==> config.mk <==
export PLATFORM = asap7
export DESIGN_NAME = rom_dbg_arbiter
export DESIGN_NICKNAME = d
export VERILOG_FILES = /design/src/rtl/rom_dbg_arbiter_pkg.sv /design/src/rtl/rom_dbg_arbiter_rr_arb2.sv /design/src/rtl/rom_dbg_arbiter.sv
export SDC_FILE = /design/constraint.sdc
export NUM_CORES = 1
export LEC_CHECK = 0
export ABC_CLOCK_PERIOD_IN_PS = 900
export BUFFER_PORTS_ARGS = -buffer_cell BUFx2_ASAP7_75t_R
export CAP_MARGIN = 0
export CORE_AREA = 1.5 1.5 11.7 11.9
export CORNER = TC
export CTS_CLUSTER_DIAMETER = 5
export DETAILED_ROUTE_END_ITERATION = 8
export DIE_AREA = 0 0 13.2 13.4
export PLACE_DENSITY = 0.89
export SLEW_MARGIN = 20
export SYNTH_ARGS = -nofsm -noshare
export SYNTH_HDL_FRONTEND = slang
export SYNTH_SLANG_ARGS = --single-unit
export TNS_END_PERCENT = 20
==> constraint.sdc <==
# times in ps, capacitances in fF
create_clock -name clk -period 900 [get_ports clk]
set_clock_uncertainty 20 [all_clocks]
set_input_delay 45 -clock clk [delete_from_list [all_inputs] [get_ports clk]]
set_output_delay 45 -clock clk [all_outputs]
set_load 2 [all_outputs]
==> src/rtl/rom_dbg_arbiter_pkg.sv <==
// mcs4 shared types, extended with the ROM debug-port arbiter's
// address type, FSM state encoding and error read-data constant.
package mcs4;

  typedef logic [3:0] char_t;
  typedef logic [7:0] byte_t;

  // {chip_id, byte_addr[7:4], byte_addr[3:0]}
  typedef char_t [2:0] Dbg_addr_t;

  typedef enum logic [1:0] {
    IDLE  = 2'd0,
    ISSUE = 2'd1,
    WAIT  = 2'd2,
    RESP  = 2'd3
  } rom_dbg_state_t;

  localparam byte_t Dbg_err_data = 8'hFF;

endpackage

==> src/rtl/rom_dbg_arbiter_rr_arb2.sv <==
// Two-way round-robin grant. The pointer port wins when it requests;
// after an accepted grant the pointer moves to the other port.
module rr_arb2 (
  input  logic       clk,
  input  logic       rst,
  input  logic       en,
  input  logic [1:0] req,
  output logic [1:0] gnt
);

  logic ptr;

  // Grant the pointer port first, otherwise the other port.
  always_comb begin
    gnt = 2'b00;
    if (en) begin
      if (req[ptr]) begin
        gnt[ptr] = 1'b1;
      end else if (req[~ptr]) begin
        gnt[~ptr] = 1'b1;
      end
    end
  end

  // Every grant is an accept (ready follows grant), so advance past the winner.
  always_ff @(posedge clk) begin
    if (rst) begin
      ptr <= 1'b0;
    end else if (gnt[0]) begin
      ptr <= 1'b1;
    end else if (gnt[1]) begin
      ptr <= 1'b0;
    end
  end

endmodule

==> src/rtl/rom_dbg_arbiter.sv <==
// Shares the i4001 ROM debug load/readback bus between the host loader
// (port 0) and the ROM scrubber (port 1). One transaction in flight at a
// time; busy lets the platform stall the CPU during debug reads.
// Optional: define ROM_DBG_WP_EN to add the per-chip wp_mask write protect.
//
// state | meaning
// IDLE  | arbitrate, latch the accepted request
// ISSUE | one-cycle dbg_wen / dbg_ren strobe
// WAIT  | wait for the addressed chip's readback, bounded by TIMEOUT
// RESP  | hold the response until the owning port accepts it
module rom_dbg_arbiter
  import mcs4::*;
#(
  parameter int NUM_ROMS = 16,
  parameter int TIMEOUT  = 4
) (
  input  logic                     clk,
  input  logic                     rst,
  input  logic [1:0]               req_vld,
  output logic [1:0]               req_rdy,
  input  logic [1:0]               req_we,
  input  logic [1:0][11:0]         req_addr,
  input  logic [1:0][7:0]          req_wdata,
  output logic [1:0]               rsp_vld,
  input  logic [1:0]               rsp_rdy,
  output logic [7:0]               rsp_data,
  output logic                     rsp_err,
  output logic                     busy,
  output logic [11:0]              dbg_addr,
  output logic [7:0]               dbg_wdata,
  output logic                     dbg_wen,
  output logic                     dbg_ren,
`ifdef ROM_DBG_WP_EN
  input  logic [NUM_ROMS-1:0]      wp_mask,
`endif
  input  logic [NUM_ROMS-1:0][7:0] dbg_rdata,
  input  logic [NUM_ROMS-1:0]      dbg_rdata_vld
);

  rom_dbg_state_t state, state_n;
  logic           port_q, port_n;
  logic           we_q, we_n;
  Dbg_addr_t      addr_q, addr_n;
  byte_t          wdata_q, wdata_n;
  byte_t          data_q, data_n;
  logic           err_q, err_n;
  logic [3:0]     cnt_q, cnt_n;

  logic [1:0]          gnt;
  logic                gsel;
  Dbg_addr_t           new_addr;
  logic [NUM_ROMS-1:0] hit_new, hit_cur;
  logic                bad_chip, wp_hit, cur_vld;
  byte_t               cur_data;

  rr_arb2 u_arb (
    .clk (clk),
    .rst (rst),
    .en  ((state == IDLE) && !rst),
    .req (req_vld),
    .gnt (gnt)
  );

  assign gsel     = gnt[1];
  assign new_addr = req_addr[gsel];
  assign bad_chip = ({1'b0, new_addr[2]} >= 5'(NUM_ROMS));

  // One-hot chip decode for the incoming and the latched address; the
  // readback mux only listens to the latched chip's valid.
  always_comb begin
    hit_new  = '0;
    hit_cur  = '0;
    cur_data = '0;
    for (int i = 0; i < NUM_ROMS; i++) begin
      hit_new[i] = (new_addr[2] == 4'(i));
      hit_cur[i] = (addr_q[2] == 4'(i));
      cur_data   = cur_data | (dbg_rdata[i] & {8{hit_cur[i]}});
    end
  end

  assign cur_vld = |(hit_cur & dbg_rdata_vld);

`ifdef ROM_DBG_WP_EN
  assign wp_hit = |(hit_new & wp_mask);
`else
  assign wp_hit = 1'b0;
`endif

  // Next-state and datapath update; strobes and response valid are gated by
  // rst so they drop in the same cycle reset is sampled.
  always_comb begin
    state_n = state;
    port_n  = port_q;
    we_n    = we_q;
    addr_n  = addr_q;
    wdata_n = wdata_q;
    data_n  = data_q;
    err_n   = err_q;
    cnt_n   = cnt_q;
    rsp_vld = 2'b00;

    case (state)
      IDLE: begin
        if (|gnt) begin
          port_n  = gsel;
          we_n    = req_we[gsel];
          addr_n  = new_addr;
          wdata_n = req_wdata[gsel];
          if (bad_chip) begin
            state_n = RESP;
            err_n   = 1'b1;
            data_n  = Dbg_err_data;
          end else if (req_we[gsel] && wp_hit) begin
            state_n = RESP;
            err_n   = 1'b1;
            data_n  = '0;
          end else begin
            state_n = ISSUE;
          end
        end
      end
      ISSUE: begin
        if (we_q) begin
          state_n = RESP;
          err_n   = 1'b0;
          data_n  = '0;
        end else begin
          state_n = WAIT;
          cnt_n   = 4'(TIMEOUT - 1);
        end
      end
      WAIT: begin
        if (cur_vld) begin
          state_n = RESP;
          err_n   = 1'b0;
          data_n  = cur_data;
        end else if (cnt_q == 4'd0) begin
          state_n = RESP;
          err_n   = 1'b1;
          data_n  = Dbg_err_data;
        end else begin
          cnt_n = cnt_q - 4'd1;
        end
      end
      RESP: begin
        rsp_vld[port_q] = !rst;
        if (rsp_rdy[port_q]) begin
          state_n = IDLE;
        end
      end
      default: state_n = IDLE;
    endcase
  end

  assign req_rdy   = gnt;
  assign rsp_data  = data_q;
  assign rsp_err   = err_q;
  assign busy      = (state != IDLE);
  assign dbg_addr  = addr_q;
  assign dbg_wdata = wdata_q;
  assign dbg_wen   = (state == ISSUE) && we_q && !rst;
  assign dbg_ren   = (state == ISSUE) && !we_q && !rst;

  // State and datapath registers, cleared synchronously.
  always_ff @(posedge clk) begin
    if (rst) begin
      state   <= IDLE;
      port_q  <= 1'b0;
      we_q    <= 1'b0;
      addr_q  <= '0;
      wdata_q <= '0;
      data_q  <= '0;
      err_q   <= 1'b0;
      cnt_q   <= '0;
    end else begin
      state   <= state_n;
      port_q  <= port_n;
      we_q    <= we_n;
      addr_q  <= addr_n;
      wdata_q <= wdata_n;
      data_q  <= data_n;
      err_q   <= err_n;
      cnt_q   <= cnt_n;
    end
  end

endmodule

==> results.md, run 1 <==
- Async set-or-reset flop fraction in the synthesized netlist: 0%
- Post-synth top area share: about 22%
- CTS tree: built
- Cell count after synthesis: roughly 460
- Warnings from Yosys: 1
- CTS Buffer Depth: 2
- Reg clk slew, reported paths: between 30 and 40 ps
- Synthesized flop and latch total: 38
- Drt via density: 7.83
- First-pass GRT wire length: roughly 2800 um
- Final weighted congestion in routability-driven placement: around 0.66
- CP endpoint kind: flop
- Length of routed M4 wiring: approximately 350 um
- Transition at the pin with the smallest max-transition slack: around 220 ps
- Worst reg2reg path depth: 7
- Most used flip-flop cell after synthesis: DFFHQNx1_ASAP7_75t_R
- Number of clock sinks: 38
- Fraction of the yosys area taken by sequential cells: a little over a fifth
- Hold Crit Class: in2reg
- Share of the clock period used by the worst path after layout: 62.0%
- Quantity of gates resized following cts: 0
- Critical Path AT: around 580 ps
- Pin count of the biggest net entering global routing: 45
- Die height: approximately 13 um
- I/O Buffers: around 230
- Worst slack after detailed placement: around 360 ps
- Fmax: roughly 1800 MHz
- Setup-failing EPs final: 0
- Unrepaired setup endpoints after global routing: no
- Number of placement rows: 38
- Worst ir drop on vdd: around 0.92 mV
- Startpoint kind of the worst setup timing path: flop
- Minimum clock period after layout: between 500 and 600 ps
- Gr usage total: 12.1%
- Area of the die: between 150 and 200 um2
- Hold path cells: 2
- Combined flip-flop and latch cell area: about 11 um2
- Detailed-route wire length per cell: 2.51 um
- Required arrival time at the worst endpoint: ~920 ps
- Post-CTS setup-driven buffer insertion count: 0
- Routed WL: about 1900 um
- Layout cell share with drive strength beyond 1: between 50% and 60%
- Count of distinct cell types in the synthesized netlist: 32
- Final count of hold timing violations: 0
- Total gr overflow: 0
- Largest fanout of any net on the critical path: 29
- Count of antenna diodes in the layout: 0
- Max-slew violation count: 0
- M3 WL: approximately 790 um
- Multi-input combinational cell area: 33.4 um2
- Number of CTS-inserted buffers: 5
- Mapped Nets: between 600 and 700
- Run status: finished, final reports clean
- Total negative slack for setup checks: 0 ps
- Synth-to-layout area growth: 35.7%
- Power density relative to cell area: 2920 nW/um2
- 1st-iter DRT viols: around 220
- Root buf cell: BUFx2_ASAP7_75t_R
- Final Net Count: slightly below 900
- Initial standard-cell utilization of the core: about half
- Clock Latency Late Sink: about 55 ps
- Class of the most critical setup path: reg2reg
- Syn Area/Cell: 0.110 um2
- Cell types occupying the most area after synthesis: DFFHQNx1_ASAP7_75t_R, OA211x2_ASAP7_75t_R, AND2x2_ASAP7_75t_R
- Number of nets with antenna violations after routing: 0
- Routed length on M2: about 530 um
- H-tree lvl count: 2
- Core region area: about 100 um2
- I/O pin count: about 230
- Cell type contributing the most total cell area after synthesis: DFFHQNx1_ASAP7_75t_R
- Number of maximum-capacitance constraint violations: 0
- Width of the die: roughly 13 um
- DR vias: 5916
- Number of global-route vias before repair: 5524
- Number of remaining DRC errors: 0
- Minimum hold slack: ~7.7 ps
- Pre-antenna DRT Iters: 4
- Worst slew margin: around 30%
- Netlist area before placement: just over 50 um2
- Register-to-register setup slack: between 300 and 400 ps
- Filler cell count in the final layout: around 530
- Leakage power figure: around 61 nW
- Crit path setup slack, layout: about 340 ps
- HPWL after detailed placement: around 1500 um
## where the power goes
group	internal [W]	switching (W)
Combinational	0.0000550	0.0000469
Sequential	0.0000602	0.00000919
Clock	0.0000121	0.0000177
Total	0.000127	0.0000738
## final timing paths
path                from       end
max          dbg_addr[8]  cnt_q[0]
min                  rst  cnt_q[1]
max reg2reg  dbg_addr[8]  cnt_q[0]
min reg2reg     cnt_q[1]  cnt_q[1]
## placed cells by master (no fill, tap or decap), drive strengths merged
| cell | Yosys | layout |
|---|---|---|
| OR4 | 4 | 4 |
| OR5 | 1 | 1 |
| OA21 | 10 | 10 |
| AO222 | 3 | 3 |
| AND4 | 4 | 4 |
| AO33 | 8 | 8 |
| AND2 | 42 | 42 |
| AOI21 | 2 | 2 |
| OR2 | 2 | 2 |
| AO22 | 21 | 21 |
| AO32 | 30 | 30 |
| AND3 | 28 | 28 |
| NAND2 | 24 | 24 |
| OAI21 | 5 | 5 |
| INV | 65 | 66 |
| NOR3 | 1 | 1 |
| DFFHQN | 38 | 38 |
| OR3 | 16 | 16 |
| OA31 | 1 | 1 |
| AOI211 | 1 | 1 |
| NOR2 | 17 | 17 |
| AO221 | 12 | 12 |
| BUF | 38 | 258 |
| OA211 | 47 | 47 |
| AO21 | 39 | 39 |
## critical path, stage by stage, from the launching register on
cell and delay [ps]:
DFFHQNx1_ASAP7_75t_R 144, INVx1_ASAP7_75t_R 111, AND2x2_ASAP7_75t_R 59, AO32x1_ASAP7_75t_R 35, AO222x2_ASAP7_75t_R 48, NOR2x1_ASAP7_75t_R 49, AO221x1_ASAP7_75t_R 41, OA211x2_ASAP7_75t_R 27
## cell usage after synthesis, types with 6 or more instances
master / instances
BUFx3_ASAP7_75t_R: 8
AND2x2_ASAP7_75t_R: 41
BUFx6f_ASAP7_75t_R: 6
NAND2x1_ASAP7_75t_R: 23
DFFHQNx1_ASAP7_75t_R: 38
OR3x1_ASAP7_75t_R: 15
BUFx2_ASAP7_75t_R: 24
AND3x1_ASAP7_75t_R: 28
NOR2x1_ASAP7_75t_R: 16
AO32x1_ASAP7_75t_R: 30
OA211x2_ASAP7_75t_R: 47
AO33x2_ASAP7_75t_R: 8
AO21x1_ASAP7_75t_R: 39
AO22x1_ASAP7_75t_R: 21
OA21x2_ASAP7_75t_R: 10
AO221x1_ASAP7_75t_R: 12
INVx1_ASAP7_75t_R: 63
## layer usage
layer | track usage [%] | vias up | part of all wire (%)
M2 | 24.5 | 2837 | 28
M7 | 0 | - | 0
M4 | 6.14 | 186 | 19
M5 | 7.95 | 2 | 12
M1 | - | 2143 | -
M6 | 0 | 0 | 0.11
M3 | 21.2 | 748 | 42
## registers in the layout (all words and copies together), names as in the netlist
register	flops
dbg_addr	12
we_q	1
dbg_wdata	8
u_arb.ptr	1
state	2
rsp_err	1
port_q	1
cnt_q	4
rsp_data	8
## cell type report
type                    count  area share [%]
well taps                  76            3.22
clock inverters             1           0.148
repair buffers            251            26.9
clock buffers               7           0.933
inverters                  65            4.18
multi-input cells         318            48.5
flip-flops and latches     38            16.1
## cell families after synthesis
| kind of cell | after synthesis | share of synthesized area (%) |
|---|---|---|
| flops | 38 | 21.9 |
| simple gates | 139 | 24.8 |
| buf+inv | 103 | 12.2 |
| compound gates | 179 | 41.1 |
## repair_timing
item / in CTS / in global routing
endpoints found under the hold margin: 20 / 0
hold buffers: 20 / 0
endpoints found under the setup margin: 0 / 0
## stage by stage
stage	util, %	cell area [um2]	instances	power, W
3_3_place_gp	63.6	66.3	726	0.000169
4_1_cts	65.7	68.5	754	0.000199
3_5_place_dp	63.6	66.3	726	0.000170
5_1_grt	66.0	68.8	756	0.000206
2_1_floorplan	-	50.7	459	0.000146
6_report	66.0	68.8	756	0.000201
Note: power is estimated with default switching activity, not from simulation.
==> run 2: changes to the inputs <==
--- a/config.mk
+++ b/config.mk
@@ -5,15 +5,15 @@
 export SDC_FILE = /design/constraint.sdc
 export NUM_CORES = 1
 export LEC_CHECK = 0
-export ABC_CLOCK_PERIOD_IN_PS = 900
+export ABC_CLOCK_PERIOD_IN_PS = 565
 export BUFFER_PORTS_ARGS = -buffer_cell BUFx2_ASAP7_75t_R
 export CAP_MARGIN = 0
-export CORE_AREA = 1.5 1.5 11.7 11.9
+export CORE_AREA = 1.5 1.5 12 12.2
 export CORNER = TC
 export CTS_CLUSTER_DIAMETER = 5
 export DETAILED_ROUTE_END_ITERATION = 8
-export DIE_AREA = 0 0 13.2 13.4
-export PLACE_DENSITY = 0.89
+export DIE_AREA = 0 0 13.5 13.7
+export PLACE_DENSITY = 0.85
 export SLEW_MARGIN = 20
 export SYNTH_ARGS = -nofsm -noshare
 export SYNTH_HDL_FRONTEND = slang
==> constraint.sdc (replaced) <==
# times in ps, capacitances in fF
create_clock -name clk -period 565 [get_ports clk]
set_clock_uncertainty 20 [all_clocks]
set_input_delay 28.25 -clock clk [delete_from_list [all_inputs] [get_ports clk]]
set_output_delay 28.25 -clock clk [all_outputs]
set_load 2 [all_outputs]
==> run 2 against run 1 <==
Global-route usage decreased by 0.16 points. Utilization down 1.8 points. Sequential power increased by 53%. Clock power grew 40%. Combinational power grew 67%. Maximum frequency rose by 28%. Worst hold slack got worse by 3.9 ps. Count of clock-buffer cells in the layout shrank 1. Register-to-register slack worse by 210 ps. Largest power group unchanged. Via count grew 0.44%.
==> results.md, run 2 (synthesized netlist as in run 1, its figures left out) <==
- Count of antenna diodes in the layout: 0 (unchanged)
- Die height: 13.7 um (+2.2%)
- Fmax: 2290 MHz (+28%)
- CTS Buffer Depth: 2 (unchanged)
- CP endpoint kind: flop
- Number of global-route vias before repair: 5497 (-0.49%)
- M2 track demand over resource: 24.8% (+0.39 points)
- Synth-to-layout area growth: 39.8%
- Transition at the pin with the smallest max-transition slack: 154 ps (-70.8 ps)
- Power density relative to cell area: 4490 nW/um2 (+53%)
- Required arrival time at the worst endpoint: 592 ps (-329 ps)
- Run status: finished, final reports clean
- Number of clock sinks: 38 (unchanged)
- M4 GRT Util: 5.33% (-0.81 points)
- Clock Latency Late Sink: 54 ps (about the same)
- Routed WL: 1940 um (+2.5%)
- I/O Buffers: 227 (unchanged)
- Worst slew margin: 52.0% (+22 points)
- Reg clk slew, reported paths: 40 ps (about the same)
- Total gr overflow: 0 (unchanged)
- Instance area after placement: 66.8 um2 (+0.75%)
- H-tree lvl count: 2 (unchanged)
- Number of remaining DRC errors: 0 (unchanged)
- I/O pin count: 228 (unchanged)
- Post-CTS setup-driven buffer insertion count: 0 (unchanged)
- Detailed-route wire length per cell: 2.47 um (-1.4%)
- Pin count of the biggest net entering global routing: 44 (-2.2%)
- DR vias: 5942 (+0.44%)
- Layout cell share with drive strength beyond 1: 57.2% (+1.8 points)
- Filler cell count in the final layout: 596 (+12%)
- Worst ir drop on vdd: 1.73 mV (+88%)
- Startpoint kind of the worst setup timing path: flop
- Number of placement rows: 39 (+2.6%)
- Most Crowded Layer GR: M2
- Pre-antenna DRT Iters: 5 (+1)
- Number of CTS-inserted buffers: 5 (unchanged)
- Width of the die: 13.5 um (+2.3%)
- Max-slew violation count: 0 (unchanged)
- Number of flip-flops under the largest register name: 12 (unchanged)
- Area of the die: 185 um2 (+4.6%)
- Setup-failing EPs final: 0 (unchanged)
- Initial standard-cell utilization of the core: 45.9% (-2.7 points)
- Drt via density: 7.56 (-3.4%)
- Power after layout: 0.000318 W (+58%)
- 1st-iter DRT viols: 225 (+4.2%)
- Final weighted congestion in routability-driven placement: 0.621 (-5.9%)
- CTS tree: built
- Share of the clock period used by the worst path after layout: 77.3% (+15 points)
- Final Net Count: 899 (+3.2%)
- Quantity of gates resized following cts: 0 (unchanged)
- Global Route M3 Usage: 21.1% (-0.11 points)
- Core region area: 110 um2 (+5.9%)
- Root buf cell: BUFx2_ASAP7_75t_R
- Count of hold-fix buffers inserted at cts: 43 (+110%)
- First-pass GRT wire length: 2860 um (+2.7%)
- Leakage power figure: 62.9 nW (+3.5%)
- Number of maximum-capacitance constraint violations: 0 (unchanged)
- Gr usage total: 11.9% (-0.16 points)
- Total negative slack for setup checks: 0 ps (unchanged)
- Final count of hold timing violations: 0 (unchanged)
- Largest fanout of any net on the critical path: 19 (-34%)
- Post-route cell area: 70.8 um2 (+3.0%)
- Top library cells by usage in the layout, fill and taps aside: BUFx2_ASAP7_75t_R, INVx1_ASAP7_75t_R, OA211x2_ASAP7_75t_R
- Unrepaired setup endpoints after global routing: no
- Critical Path AT: 463 ps (-116 ps)
- Most common library cell in the layout ignoring fill and taps: BUFx2_ASAP7_75t_R
- Number of nets with antenna violations after routing: 0 (unchanged)
- Minimum clock period after layout: 436 ps (-122 ps)
- Hold Crit Class: in2reg
- Class of the most critical setup path: reg2reg
- HPWL after detailed placement: 1520 um (+0.20%)
-- run 2: cell count changes in the layout (fill, tap and decap cells not counted), sizes merged --
cell | previous run | this run
BUF | 258 | 285
INV | 66 | 67
-- run 2: through the flow --
stage / std cells / hold slack [ps] / util (%) / worst slack (ps)
global placement: 733 / 42.6 / 60.5 / 145
CTS: 784 / 0.915 / 63.9 / 124
global route: 786 / 0.244 / 64.2 / 121
finish: 786 / 3.81 / 64.2 / 129
detailed placement: 733 / 44.3 / 60.5 / 135
floorplan: 459 / 27.7 / - / 229
-- run 2: critical path: stages (launching register included) --
cell and delay, ps:
DFFHQNx1_ASAP7_75t_R 100, BUFx3_ASAP7_75t_R 52, NOR2x1_ASAP7_75t_R 44, AO32x1_ASAP7_75t_R 44
AO222x2_ASAP7_75t_R 47, NOR2x1_ASAP7_75t_R 48, AO221x1_ASAP7_75t_R 41, OA211x2_ASAP7_75t_R 27
-- run 2: metal layers --
layer  vias to the layer above  routed length (um)
M7                           -                   0
M6                           0                   0
M5                           0                 211
M4                         180                 327
M3                         667                 835
M2                        2896                 568
M1                        2199                   -
-- run 2: where the power goes --
group / internal [W] / switching, W / total (W)
logic: 0.0000900 / 0.0000803 / 0.000170
registers: 0.0000959 / 0.00000981 / 0.000106
clock network: 0.0000137 / 0.0000281 / 0.0000418
total: 0.000200 / 0.000118 / 0.000318
-- run 2: cell type report --
| type | instances | area (um2) | area share [%] |
|---|---|---|---|
| Clock buffer | 6 | 0.481 | 0.679 |
| Clock inverter | 2 | 0.146 | 0.206 |
| Inverter | 65 | 2.87 | 4.06 |
| Multi-Input combinational cell | 318 | 33.4 | 47.1 |
| Sequential cell | 38 | 11.1 | 15.6 |
| Tap cell | 78 | 2.27 | 3.21 |
| Timing Repair Buffer | 279 | 20.6 | 29.1 |
-- run 2: final timing paths --
path	start	endpoint	slack, ps	cells after the start
hold reg to reg	rsp_data[5]	rsp_data[5]	44	2
hold / removal	req_addr[18]	dbg_addr[6]	4	4
setup / recovery	dbg_addr[9]	cnt_q[0]	129	7
setup reg to reg	dbg_addr[9]	cnt_q[0]	129	7
